## src/rtl/lite_pkg.sv

```systemverilog
// Shared types for the LEGv8-lite core.
// Opcodes, instruction fields, fetch FSM and IF/ID bundle.
package lite_pkg;

  typedef enum logic [3:0] {
    OP_LD   = 4'd5,
    OP_ST   = 4'd6,
    OP_CBZ  = 4'd7,
    OP_ADDI = 4'd8,
    OP_ANDI = 4'd9
  } op_e;

  localparam logic [2:0] XZR = 3'd7;

  typedef struct packed {
    logic [3:0] op;
    logic [5:0] imm6;
    logic [2:0] rs;
    logic [2:0] rd;
  } instr_t;

  typedef enum logic {
    BOOT = 1'b0,
    RUN  = 1'b1
  } fstate_e;

  typedef struct packed {
    logic        valid;
    logic [15:0] instr;
    logic [15:0] pc;
  } if_id_t;

  // CBZ on XZR always branches
  function automatic logic is_uncond(
    input logic [15:0] w
  );
    instr_t f;
    f = instr_t'(w);
    return (f.op == OP_CBZ) && (f.rs == XZR);
  endfunction

  function automatic logic [5:0] imm6_of(
    input logic [15:0] w
  );
    instr_t f;
    f = instr_t'(w);
    return f.imm6;
  endfunction

endpackage

```

## src/rtl/fetch_stage_branch_target.sv

```systemverilog
// PC-relative branch target adder.
// Word offset imm6 is sign-extended and scaled to bytes.
module branch_target (
  input  logic [15:0] pc_i,
  input  logic [5:0]  imm6_i,
  output logic [15:0] target_o
);

  logic [15:0] off;

  // sext(imm6) << 1, modulo-16 add
  always_comb begin
    off      = {{9{imm6_i[5]}}, imm6_i, 1'b0};
    target_o = pc_i + off;
  end

endmodule

```

## src/rtl/fetch_stage.sv

```systemverilog
// Instruction fetch: PC, IF/ID register, branch folding.
// Redirect beats stall beats fold beats sequential fetch.
module fetch_stage
  import lite_pkg::*;
#(
  parameter logic [15:0] RESET_PC    = 16'h0000,
  parameter int          FOLD_UNCOND = 1,
  parameter int          CNT_W       = 16
) (
  input  logic             clk,
  input  logic             rst_n,
  output logic [15:0]      iaddr,
  input  logic [15:0]      idata,
  input  logic             stall,
  input  logic             redir_valid,
  input  logic [15:0]      redir_target,
  output logic             id_valid,
  output logic [15:0]      id_instr,
  output logic [15:0]      id_pc,
  output logic [CNT_W-1:0] fetch_count
);

  fstate_e          state_q, state_d;
  logic [15:0]      pc_q, pc_d;
  if_id_t           ifid_q, ifid_d;
  logic [CNT_W-1:0] cnt_q, cnt_d;

  logic [15:0] tgt;
  logic        fold;
  logic        run;
  logic        sel_redir;
  logic        sel_stall;
  logic        sel_fold;
  logic        sel_seq;
  logic        unused_lsb;

  assign unused_lsb = redir_target[0];

  branch_target u_bt (
    .pc_i     (pc_q),
    .imm6_i   (imm6_of(idata)),
    .target_o (tgt)
  );

  assign fold = (FOLD_UNCOND != 0)
             && is_uncond(idata);
  assign run  = (state_q == RUN);

  // one-hot select of the next-PC source
  always_comb begin
    sel_redir = run && redir_valid;
    sel_stall = run && !redir_valid && stall;
    sel_fold  = run && !redir_valid
             && !stall && fold;
    sel_seq   = run && !redir_valid
             && !stall && !fold;
  end

  // next state, next PC, IF/ID and counter
  always_comb begin
    state_d = state_q;
    pc_d    = pc_q;
    ifid_d  = ifid_q;
    cnt_d   = cnt_q;
    if (state_q == BOOT) begin
      state_d = RUN;
    end
    unique case (1'b1)
      sel_redir: begin
        pc_d         = {redir_target[15:1], 1'b0};
        ifid_d.valid = 1'b0;
      end
      sel_stall: begin
        pc_d = pc_q;
      end
      sel_fold: begin
        pc_d         = tgt;
        ifid_d.valid = 1'b0;
      end
      sel_seq: begin
        pc_d         = pc_q + 16'd2;
        ifid_d.valid = 1'b1;
        ifid_d.instr = idata;
        ifid_d.pc    = pc_q;
        if (cnt_q != '1) begin
          cnt_d = cnt_q + CNT_W'(1);
        end
      end
      default: begin
        pc_d = pc_q;
      end
    endcase
  end

  // state registers
  always_ff @(posedge clk or negedge rst_n) begin
    if (!rst_n) begin
      state_q <= BOOT;
      pc_q    <= RESET_PC;
      ifid_q  <= '0;
      cnt_q   <= '0;
    end else begin
      state_q <= state_d;
      pc_q    <= pc_d;
      ifid_q  <= ifid_d;
      cnt_q   <= cnt_d;
    end
  end

  assign iaddr       = pc_q;
  assign id_valid    = ifid_q.valid;
  assign id_instr    = ifid_q.instr;
  assign id_pc       = ifid_q.pc;
  assign fetch_count = cnt_q;

endmodule

```

## config.mk

```make
export PLATFORM = asap7
export DESIGN_NAME = fetch_stage
export DESIGN_NICKNAME = d
export VERILOG_FILES = /design/src/rtl/lite_pkg.sv /design/src/rtl/fetch_stage_branch_target.sv /design/src/rtl/fetch_stage.sv
export SDC_FILE = /design/constraint.sdc
export NUM_CORES = 1
export LEC_CHECK = 0
export ABC_AREA = 1
export BUFFER_PORTS_ARGS = -buffer_cell BUFx2_ASAP7_75t_R
export CAP_MARGIN = 20
export CORE_UTILIZATION = 29
export CORNER = TC
export DETAILED_ROUTE_END_ITERATION = 12
export PLACE_DENSITY = 0.49
export SLEW_MARGIN = 40
export SYNTH_ARGS = -nofsm -noshare
export SYNTH_HDL_FRONTEND = slang
export SYNTH_SLANG_ARGS = --single-unit
export TNS_END_PERCENT = 20
```

## constraint.sdc

```tcl
# times in ps, capacitances in fF
create_clock -name clk -period 420 [get_ports clk]
set_input_delay 63 -clock clk [delete_from_list [all_inputs] [get_ports clk]]
set_output_delay 63 -clock clk [all_outputs]
set_load 1 [all_outputs]
```

== Yosys cells after proc, flatten, opt, wreduce, memory -nomap -nowiden ==
Cells that the tools add are included.

* Input bits: 36
* Register bits after elaboration: 66
* Logic and storage cells: 27
* Output and inout bits: 65

* Mux-type cells: 2
* Equality and inequality tests: 3
* Add/sub/neg operators: 3
* Reductions and logical operators: 13

{| class="wikitable"
|+ Operator list
! kind !! count
|-
| $pmux W16 S3 || 1
|-
| $add A16 B1 Y16 const B || 1
|-
| $add A16 B16 Y16 || 1
|-
| $add A16 B2 Y16 const B || 1
|-
| $ne A16 B16 Y1 const B || 1
|-
| $logic_and A1 B1 Y1 || 6
|-
| $eq A4 B3 Y1 const B || 1
|-
| $eq A3 B3 Y1 const B || 1
|-
| $logic_not A1 Y1 || 3
|-
| $reduce_bool A3 Y1 || 1
|-
| $pmux W1 S2 || 1
|-
| $reduce_and A2 Y1 || 1
|-
| $reduce_bool A2 Y1 || 1
|-
| $reduce_or A2 Y1 || 1
|}

== Logic depth before layout (Yosys ltp) ==
Gate-level depths: netlist (run 1).

* Word-level depth: 6
* Mapped depth: 15
* Depth with buffers taken out: 14

== Modules after synthesis ==
A second synthesis (run 1) with hierarchy kept.

* Cells, all modules: 596
* Area total of the unflattened synthesis: 75.087 µm²

{| class="wikitable"
|+ Modules (own cells, without submodules)
! module !! area each (µm²) !! instances !! cells each !! sequential area each (µm²)
|-
| fetch_stage || 59.034 || 1 || 451 || 25.019
|-
| branch_target || 16.053 || 1 || 145 || 0.000
|}

== Least setup slack after synthesis (run 1) ==
Ideal clock, no wire load.

* Kind: flip-flop to flip-flop
* Start: register state_q (netlist: run)
* End: register pc_q[13] (netlist: iaddr[13])
* Clock period less this slack: 425.0 ps
* Library setup time: 25.0 ps
* Arrival time: 400.0 ps
* Stages on the path, launching flop included: 16
* Slack: -5.0 ps
* Cells stage by stage: DFFASRHQNx1 NOR2x2 NAND2x2 AOI21x1 BUFx6f OAI21x1 INVx1 FAx1 INVx1 AOI211x1 NOR2x1 NAND3x1 INVx1 OAI21x1 AOI21x1 OAI21x1

* Cells in the longest elaborated chain, start to end: 4
* Elaborated cells between the ends (all ways): 7

{| class="wikitable"
|+ RTL lines
! element !! RTL line !! source
|-
| start: declaration || fetch_stage.sv:23 || <nowiki>fstate_e state_q, state_d;</nowiki>
|-
| start signal: assignment || fetch_stage.sv:103 || <nowiki>state_q <= state_d;</nowiki>
|-
| $logic_and A1 B1 Y1 || fetch_stage.sv:53, fetch_stage.sv:55 ||
|-
| $logic_and A1 B1 Y1 || fetch_stage.sv:54, fetch_stage.sv:56 ||
|-
| $logic_and A1 B1 Y1, on equally long branches || fetch_stage.sv:56, fetch_stage.sv:54 ||
|-
| $pmux W16 S3 or $reduce_bool A3 Y1 (tied branches) || -- ||
|-
| end signal: assignment || fetch_stage.sv:104 || <nowiki>pc_q <= pc_d;</nowiki>
|-
| end: declaration || fetch_stage.sv:24 || <nowiki>logic [15:0] pc_q, pc_d;</nowiki>
|}

Several ways; a longest one is shown, not always the timed one.
A chain may end at the register's enable or synchronous reset.

== Final worst setup path (run 1) ==
* Start: register cnt_q[0] (netlist: fetch_count[0])
* End: register cnt_q[14] (netlist: fetch_count[14])

* Cells in the longest elaborated chain, start to end: 2
* Elaborated cells between the ends (all ways): 3

{| class="wikitable"
|+ RTL lines
! element !! RTL line !! source
|-
| start: declaration || fetch_stage.sv:26 || <nowiki>logic [CNT_W-1:0] cnt_q, cnt_d;</nowiki>
|-
| start signal: assignment || fetch_stage.sv:106 || <nowiki>cnt_q <= cnt_d;</nowiki>
|-
| branches (longest 2 deep; another with $add A16 B1 Y16) || -- ||
|}

Several ways; the timed one is not identified.

==> results of run 1 <==
stage by stage:
stage / instance area (µm²) / TNS (ps) / cells
final: 78.3 / 0 / 769
after global routing: 78.3 / 0 / 769
after CTS: 78.3 / 0 / 769
after detailed placement: 76.7 / 0 / 753
after global placement: 76.7 / 0 / 753
after floorplan: 66.3 / -5.09 / 549
cell type report:
cell class,instances,area [µm²]
clock buffers,10,1.09
clock inverters,6,0.525
fillers,1107,137
inverters,90,4.05
multi-input cells,312,33.7
flip-flops and latches,64,24.3
well taps,108,3.15
tie cells,67,2.93
repair buffers,112,8.56
cell usage in the layout, fill, tap and decap left out, types with 4 or more instances in the layout:
cell and n:
AOI21x1 23, AO22x1 4, NOR2x1 71, XOR2x2 35, NAND2x2 4, NAND3x1 5
BUFx3 12, INVx1 87, NAND2x1 39, TIEHIx1 65, OA21x2 9, OAI21x1 42
AND3x1 5, BUFx2 97, DFFASRHQNx1 64, AO21x1 51, BUFx4 9, AND2x2 10
cells by family after synthesis:
| logic type | share of synthesized area |
|---|---|
| fa+ha+maj | 0.00735 |
| buf+inv | 0.0852 |
| other cells | 0.00138 |
| xor+xnor | 0.0884 |
| flops | 0.382 |
| compound gates | 0.224 |
| simple gates | 0.211 |
final timing paths:
kind	slack [ps]	cells after the start	endpoint	startpoint
worst max register to register	25	12	fetch_count[14]$_DFFE_PN0P_	fetch_count[0]$_DFFE_PN0P_
worst min-delay path	17	2	id_instr[0]$_DFFE_PN0P_	idata[0]
worst min register to register	55	1	fetch_count[15]$_DFFE_PN0P_	fetch_count[15]$_DFFE_PN0P_
worst max-delay path	25	12	fetch_count[14]$_DFFE_PN0P_	fetch_count[0]$_DFFE_PN0P_
max in group asynchronous	360	2	id_pc[14]$_DFFE_PN0P_	rst_n
min in group asynchronous	18	2	fetch_count[2]$_DFFE_PN0P_	rst_n
Yosys cell counts:
cell         number
MAJx2             2
NOR3x2            1
DFFASRHQNx1      64
AO21x1           51
NOR3x1            3
BUFx4f            1
TIEHIx1           1
OAI22x1           3
AND2x2           10
INVx1            87
AND3x1            5
INVx4             1
AOI22x1           1
NAND3x1           5
NOR2x2            2
AOI211x1          1
NOR2x1           71
BUFx2            13
INVx2             1
AOI21x1          23
TIELOx1           1
FAx1              1
NAND2x1          39
AO22x1            4
OA21x2            9
INVx5             1
NAND2x2           4
XOR2x2           35
OAI21x1          42
BUFx6f            2
layer usage:
layer / part of all wire / routed length (µm) / track usage / vias up
M1: - / - / - / 1781
M2: 0.45 / 629 / 0.149 / 2476
M3: 0.44 / 614 / 0.112 / 187
M4: 0.070 / 98 / 0.0197 / 59
M5: 0.037 / 52 / 0.0205 / 0
M6: 0 / 0 / 0 / 0
M7: 0 / 0 / 0 / -
sequential cells by signal, summed over array words and instances (netlist names):
signal,count
fetch_count,16
id_instr,16
iaddr,15
id_pc,15
id_valid,1
run,1
where the power goes:
group	switching, mW	internal, mW
clock	0.0755	0.0536
sequential	0.0240	0.184
combinational	0.136	0.113
worst max-delay path, delay by kind of cell (launching register included):
family                    cells  cell delay, ps
AOI/OAI and AO/OA             1              26
xor gates and xnor gates      1              33
DFF                           1              79
and+or+nand+nor              10             238
==> metrics, run 1 <==
site row count 54; GPL Wtd Cong 0.544; Cell Pwr Density 7490 nW/µm²; Max Cap Viol 0; Hold WS 17.4 ps; grt ovf 0; htree depth 3; RSZ-0062 raised after global routing false; Final WS setup 24.6 ps; worst-path cell chain NOR2x1 -> AND3x1 -> AND2x2 -> NAND2x1 -> NOR2x1 -> NAND2x1 -> NOR2x1 -> NAND2x1 -> OAI21x1 -> NOR2x1 -> AND2x2 -> XOR2x2; sequential share of the synthesized area 0.382; setup skew after layout 4.96 ps; post-synthesis cell type count 30; critical path type register to register; Synth Instances 484; ant diodes 0; Worst-Margin Slew 178 ps; Post-layout nets 693; Resize count post-CTS 0; Routed WL 1400 µm; full die area 282 µm²; Initial Util 0.295; die width 16.8 µm; gr usage total 0.0611; global-route wire length before repair 2190 µm; CP startpoint kind register; final core occ 0.364; Reg clk slew, reported paths 25 ps; Worst path slowest cell DFFASRHQNx1; port bufs 97; routed vias 4503; # hold bufs at CTS 0; Core Box Area 215 µm²; final setup fails 0; Clock Path Buffers 2; synth warn 1; Vias/cell 5.86; Post-CTS Setup Repair Bufs 0; Static Leak 50.7 nW; CP Capture Type register; Inserted Clock Buffers 9; Post-route DRC 0; vias in the first global route 4333; Avg Inst Size Synth 0.131 µm²; Routed WL per cell 1.81 µm; violation count after the first detailed-routing iteration 114; I/O pin cnt 101; Rel. slew slack 0.445; Tmin final 395 ps; Tcrit/Tclk final 0.942; Overall Power 0.586 mW; crit path max fanout 4; area share of the largest cell type after synthesis 0.382; Initial DRT Pass Iterations 3; number of synthesized register bits 64; fraction of layout cells with a size suffix above 1 0.293; # clock sinks 64; Area Growth Syn to Fin 23.3%; WP data arrival 443 ps; Pins Over Slew Limit 0; CTS tree done; Critical Path RT 467 ps; Peak supply drop 1480 µV; crit-path most repeated cell NOR2x1; FMAX 2.53 GHz; largest net degree at the start of global routing 65; die height 16.8 µm; synthesized area 63.5 µm²; Crit path largest cell delay 79 ps; DRT antenna net count 0; Root Driver BUFx4; Hold Path Class input port to register; worst-skew pair later-pin latency 64 ps; top cells by area, synth DFFASRHQNx1 (38%), NOR2x1 (9.8%), XOR2x2 (8.8%), OAI21x1 (7.7%), AO21x1 (7.0%); Yosys top cell by area DFFASRHQNx1; status finished, final reports clean; detailed placement HPWL 1080 µm; pre-CTS WS 13.1 ps; final hold violations 0
Power figures use the tool's default switching activity.
==> run 2, diff against run 1 <==
- REMOVE_ABC_BUFFERS: unset -> 1
==> metrics, run 2 (synthesis gave the netlist of run 1 again) <==
status finished, final reports clean; Vias/cell 5.85; fill count 1123; Reg clk slew, reported paths 25 ps; commonest non-fill, non-tap cells in the layout BUFx2 (97), INVx1 (87), NOR2x1 (70), TIEHIx1 (65), DFFASRHQNx1 (64); die height 16.8 µm; Post-layout nets 696; grt ovf 0; GPL Wtd Cong 0.543; Area Growth Syn to Fin 24.5%; crit path to iaddr[13]$_DFFE_PN0P_; detailed placement HPWL 1090 µm; Worst path slowest cell DFFASRHQNx1; Initial DRT Pass Iterations 2; final setup fails 0; crit path max fanout 19; commonest non-fill, non-tap cell in the layout BUFx2; port bufs 97; Overall Power 0.587 mW; critical path type register to register; CTS tree done; Core Box Area 215 µm²; ant diodes 0; reg2reg start run$_DFF_PN0_; crit-path most repeated cell NOR2x1; CP Capture Type register; Routed WL per cell 1.77 µm; full die area 282 µm²; wl on M2 593 µm; die width 16.8 µm; reg2reg path depth 14; routed vias 4514; RSZ-0062 raised after global routing false; multi-input combinational cell area 33.8 µm²; DRT antenna net count 0; register area 24.3 µm²; gr usage total 0.0610; Peak supply drop 1370 µV; Detail Route M4 WL 96 µm; Static Leak 52.0 nW; htree depth 3; CP startpoint kind register; Tcrit/Tclk final 0.937; Hold Path Class input port to async pin; Reg2Reg Capture Point iaddr[13]$_DFFE_PN0P_; Rel. slew slack 0.752; worst-skew pair later-pin latency 65 ps; global-route wire length before repair 2190 µm; Crit path largest cell delay 71 ps; site row count 54; Inserted Clock Buffers 9; final core occ 0.368; TNS Setup 0 ps; Tmin final 394 ps; Max Cap Viol 0; Root Driver BUFx4; Critical Path RT 467 ps; CP startpoint run$_DFF_PN0_; setup skew after layout 5.35 ps; I/O pin cnt 101; # clock sinks 64; largest net degree at the start of global routing 26; Clock Path Buffers 2; FMAX 2.54 GHz; vias in the first global route 4436; Worst-Margin Slew 79.3 ps; M3 wire len 615 µm; Initial Util 0.295; violation count after the first detailed-routing iteration 59; Pins Over Slew Limit 0; final hold violations 0; Routed WL 1370 µm; R2R Setup Slk 26 ps; Post-route DRC 0; Cell Pwr Density 7430 nW/µm²; fraction of layout cells with a size suffix above 1 0.298; worst-path cell chain NOR2x2 -> NAND2x2 -> AOI21x1 -> BUFx6f -> NOR2x2 -> NOR2x1 -> NOR2x1 -> NAND2x2 -> NOR2x1 -> NAND3x1 -> INVx1 -> OAI21x1 -> AOI21x1 -> OAI21x1; WP data arrival 441 ps
## run 2: power by group
part	switching, mW	leakage [nW]	internal, mW	total (mW)
sequential	0.0240	10.8	0.184	0.208
combinational	0.136	39.2	0.114	0.250
clock	0.0762	1.93	0.0535	0.130
## run 2: area by class of cell
type / count / share of cell area
multi-input combinational: 312 / 0.427
sequential: 64 / 0.307
timing repair buffer: 115 / 0.117
inverter: 90 / 0.0513
tap: 108 / 0.0399
tie: 67 / 0.0371
clock buffer: 10 / 0.0138
clock inverter: 6 / 0.00664
## run 2: per-stage QoR
step | setup slack [ps] | instances | area [µm²] | hold slack, ps
after floorplan | -293 | 533 | 65.0 | 41.8
final | 26.5 | 772 | 79.0 | 15.3
after detailed placement | 2.66 | 754 | 77.2 | 55.9
after CTS | 17.0 | 770 | 78.8 | 12.9
after global placement | 5.40 | 752 | 76.6 | 55.6
after global routing | 5.46 | 772 | 79.0 | 9.90
## run 2: what timing repair did
item | in CTS | in global routing
resized for setup | 0 | 1
hold buffers | 0 | 0
setup buffers | 0 | 2
endpoints found under the setup margin | 0 | 1
## run 2: layer usage
layer,share of wire,GRT usage,vias to the layer above
M1,-,-,1786
M2,0.43,0.142,2483
M3,0.45,0.113,181
M4,0.070,0.0220,64
M5,0.047,0.0233,0
M6,0,0,0
M7,0,0,-
## run 2: critical path, delay by kind of cell (launching register included)
family / cells / cell delay [ps]
buf+inv: 2 / 50
compound gates: 4 / 75
flops: 1 / 71
simple gates: 8 / 169
## run 2: how the worst min path moves through the flow
stage	end	start	slack [ps]
6_report	iaddr[13]$_DFFE_PN0P_	rst_n	15
5_1_grt	id_instr[0]$_DFFE_PN0P_	idata[0]	10
4_1_cts	id_instr[0]$_DFFE_PN0P_	idata[0]	13
3_5_place_dp	fetch_count[15]$_DFFE_PN0P_	fetch_count[15]$_DFFE_PN0P_	56
3_3_place_gp	fetch_count[15]$_DFFE_PN0P_	fetch_count[15]$_DFFE_PN0P_	56
2_1_floorplan	fetch_count[0]$_DFFE_PN0P_	rst_n	42
==> run 3, diff against run 2 <==
- ABC_AREA: 1 -> unset
==> metrics, run 3 <==
post-synthesis cell type count 42; CP startpoint kind register; htree depth 3; Initial DRT Pass Iterations 4; worst-path cell chain OR3x1 -> AND2x2 -> AO21x1 -> NOR2x1 -> FAx1 -> AO31x2 -> OA31x2 -> OR3x2 -> AND5x2 -> OR4x1 -> OA211x2; Critical Path RT 481 ps; count leader, synth INVx1; synthesized area 60.8 µm²; DRT antenna net count 0; commonest non-fill, non-tap cells in the layout BUFx2 (97), INVx1 (79), TIEHIx1 (65), DFFASRHQNx1 (64), BUFx3 (46); Yosys top cell by area DFFASRHQNx1; global-route wire length before repair 2380 µm; Root Driver BUFx4; Area Growth Syn to Fin 29.2%; Overall Power 0.568 mW; Clock Path Buffers 2; Peak supply drop 1510 µV; largest net degree at the start of global routing 28; Crit path largest cell delay 67 ps; top post-synthesis cells by count INVx1 (79), DFFASRHQNx1 (64), OR3x1 (40); sequential share of the synthesized area 0.399; WP data arrival 473 ps; Vias/cell 6.61; Top delay family on crit path simple AND/OR/NAND/NOR gates; fraction of layout cells with a size suffix above 1 0.374; Initial Util 0.295; Pins Over Slew Limit 0; Worst-Margin Slew 82.9 ps; I/O pin cnt 101; buffers and inverters on the worst path 0; FMAX 2.43 GHz; Static Leak 56.4 nW; # hold bufs at CTS 0; full die area 272 µm²; port bufs 97; final core occ 0.381; Routed WL per cell 2.07 µm; ant diodes 0; multi-input combinational cell area 30.8 µm²; Cell Pwr Density 7230 nW/µm²; final hold violations 0; Max Cap Viol 0; CTS tree done; Hold Path Class input port to async pin; vias in the first global route 4513; Reg clk slew, reported paths 27 ps; violation count after the first detailed-routing iteration 121; critical path type register to register; ys async rst share 1.00; Tcrit/Tclk final 0.980; crit path max fanout 4; Synth Instances 455; routed vias 5030; setup skew after layout 5.02 ps; commonest non-fill, non-tap cell in the layout BUFx2; placed cell areas 76.3 µm²; Rel. slew slack 0.741; Post-layout nets 687; site row count 53; worst-skew pair later-pin latency 66 ps; Reg2Reg Capture Point iaddr[15]$_DFFE_PN0P_; final setup fails 0; reg2reg start run$_DFF_PN0_; Tmin final 412 ps; gr usage total 0.0707; TNS Setup 0 ps; Avg Inst Size Synth 0.134 µm²; Worst path slowest cell DFFASRHQNx1; reg2reg path depth 11; R2R Setup Slk 8 ps; Core Box Area 206 µm²; fill count 1072; RSZ-0062 raised after global routing true; synth warn 1; # clock sinks 64; grt ovf 0; area share of the largest cell type after synthesis 0.399; register area 24.3 µm²; die height 16.5 µm; GPL Wtd Cong 0.552; Inserted Clock Buffers 9; status finished, final reports clean; detailed placement HPWL 1180 µm; post-route cell area 78.5 µm²; number of synthesized register bits 64; Synth Flop Type DFFASRHQNx1; Routed WL 1580 µm; Post-route DRC 0; top cells by area, synth DFFASRHQNx1 (40%), OR3x1 (5.8%), INVx1 (5.7%), OA21x2 (4.9%), XNOR2x2 (4.0%); CP Capture Type register; die width 16.5 µm
==> run 3: changes by cell type after synthesis, moves of 15 or more <==
cell	before	now
XNOR2x2	0	15
XOR2x2	35	0
AOI21x1	23	4
NOR2x1	71	12
AND3x1	5	24
OAI21x1	42	15
NAND2x1	39	19
OR3x1	0	40
OA21x2	9	29
AO21x1	51	21
==> run 3: timing repair <==
action                     4_1_cts  5_1_grt
setup buffers                    0        2
gates resized for setup          0        3
setup endpoints to repair        0        2
==> run 3: power by group <==
group          internal, mW  switching (mW)  total (mW)
Sequential            0.194          0.0199       0.214
Clock                0.0484          0.0836       0.132
Combinational         0.112           0.110       0.222
==> run 3: routing by layer <==
| layer | routed length [µm] | up-vias | global-route usage | share of wire |
|---|---|---|---|---|
| M1 | - | 1890 | - | - |
| M2 | 659 | 2791 | 0.172 | 0.42 |
| M3 | 731 | 279 | 0.133 | 0.46 |
| M4 | 126 | 70 | 0.0232 | 0.080 |
| M5 | 59 | 0 | 0.0198 | 0.037 |
| M6 | 0 | 0 | 0 | 0 |
| M7 | 0 | - | 0 | 0 |
==> run 3: worst register-to-register path: stages (launching register included) <==
cell	delay [ps]
DFFASRHQNx1	67
OR3x1	39
AND2x2	25
AO21x1	27
NOR2x1	19
FAx1	30
AO31x2	29
OA31x2	27
OR3x2	44
AND5x2	30
OR4x1	32
OA211x2	38
==> run 3: worst max-delay path by stage <==
stage | from | end | slack [ps] | depth (start not counted)
after floorplan | run$_DFF_PN0_ | iaddr[15]$_DFFE_PN0P_ | -133 | 11
after global placement | idata[6] | iaddr[7]$_DFFE_PN0P_ | -16 | 12
after detailed placement | idata[15] | iaddr[7]$_DFFE_PN0P_ | -18 | 12
after CTS | run$_DFF_PN0_ | iaddr[15]$_DFFE_PN0P_ | 4 | 11
after global routing | run$_DFF_PN0_ | iaddr[15]$_DFFE_PN0P_ | -4 | 11
final | run$_DFF_PN0_ | iaddr[15]$_DFFE_PN0P_ | 8 | 11
==> run 3: per-stage QoR <==
stage | setup slack [ps] | instances | hold slack (ps)
5_1_grt | -3.57 | 761 | 8.06
6_report | 8.49 | 761 | 9.88
2_1_floorplan | -133 | 491 | 41.8
3_3_place_gp | -16.0 | 741 | 56.7
4_1_cts | 4.25 | 759 | 8.09
3_5_place_dp | -18.5 | 743 | 57.4
==> run 3: logic make-up (layout without fill, tap and decap cells) <==
logic type | count (synthesis) | in the layout | synth area share
AOI/OAI and AO/OA | 109 | 109 | 0.218
xor gates and xnor gates | 15 | 15 | 0.0396
adders and majority gates | 2 | 2 | 0.00552
buffers and inverters | 108 | 243 | 0.0957
DFF | 64 | 64 | 0.399
other | 2 | 67 | 0.00144
and+or+nand+nor | 155 | 155 | 0.241
==> run 3: layout make-up <==
cell class | instances | area share
tap | 106 | 0.0394
tie | 67 | 0.0373
sequential | 64 | 0.309
timing repair buffer | 148 | 0.155
clock buffer | 9 | 0.0117
clock inverter | 7 | 0.0113
multi-input combinational | 281 | 0.392
inverter | 79 | 0.0440
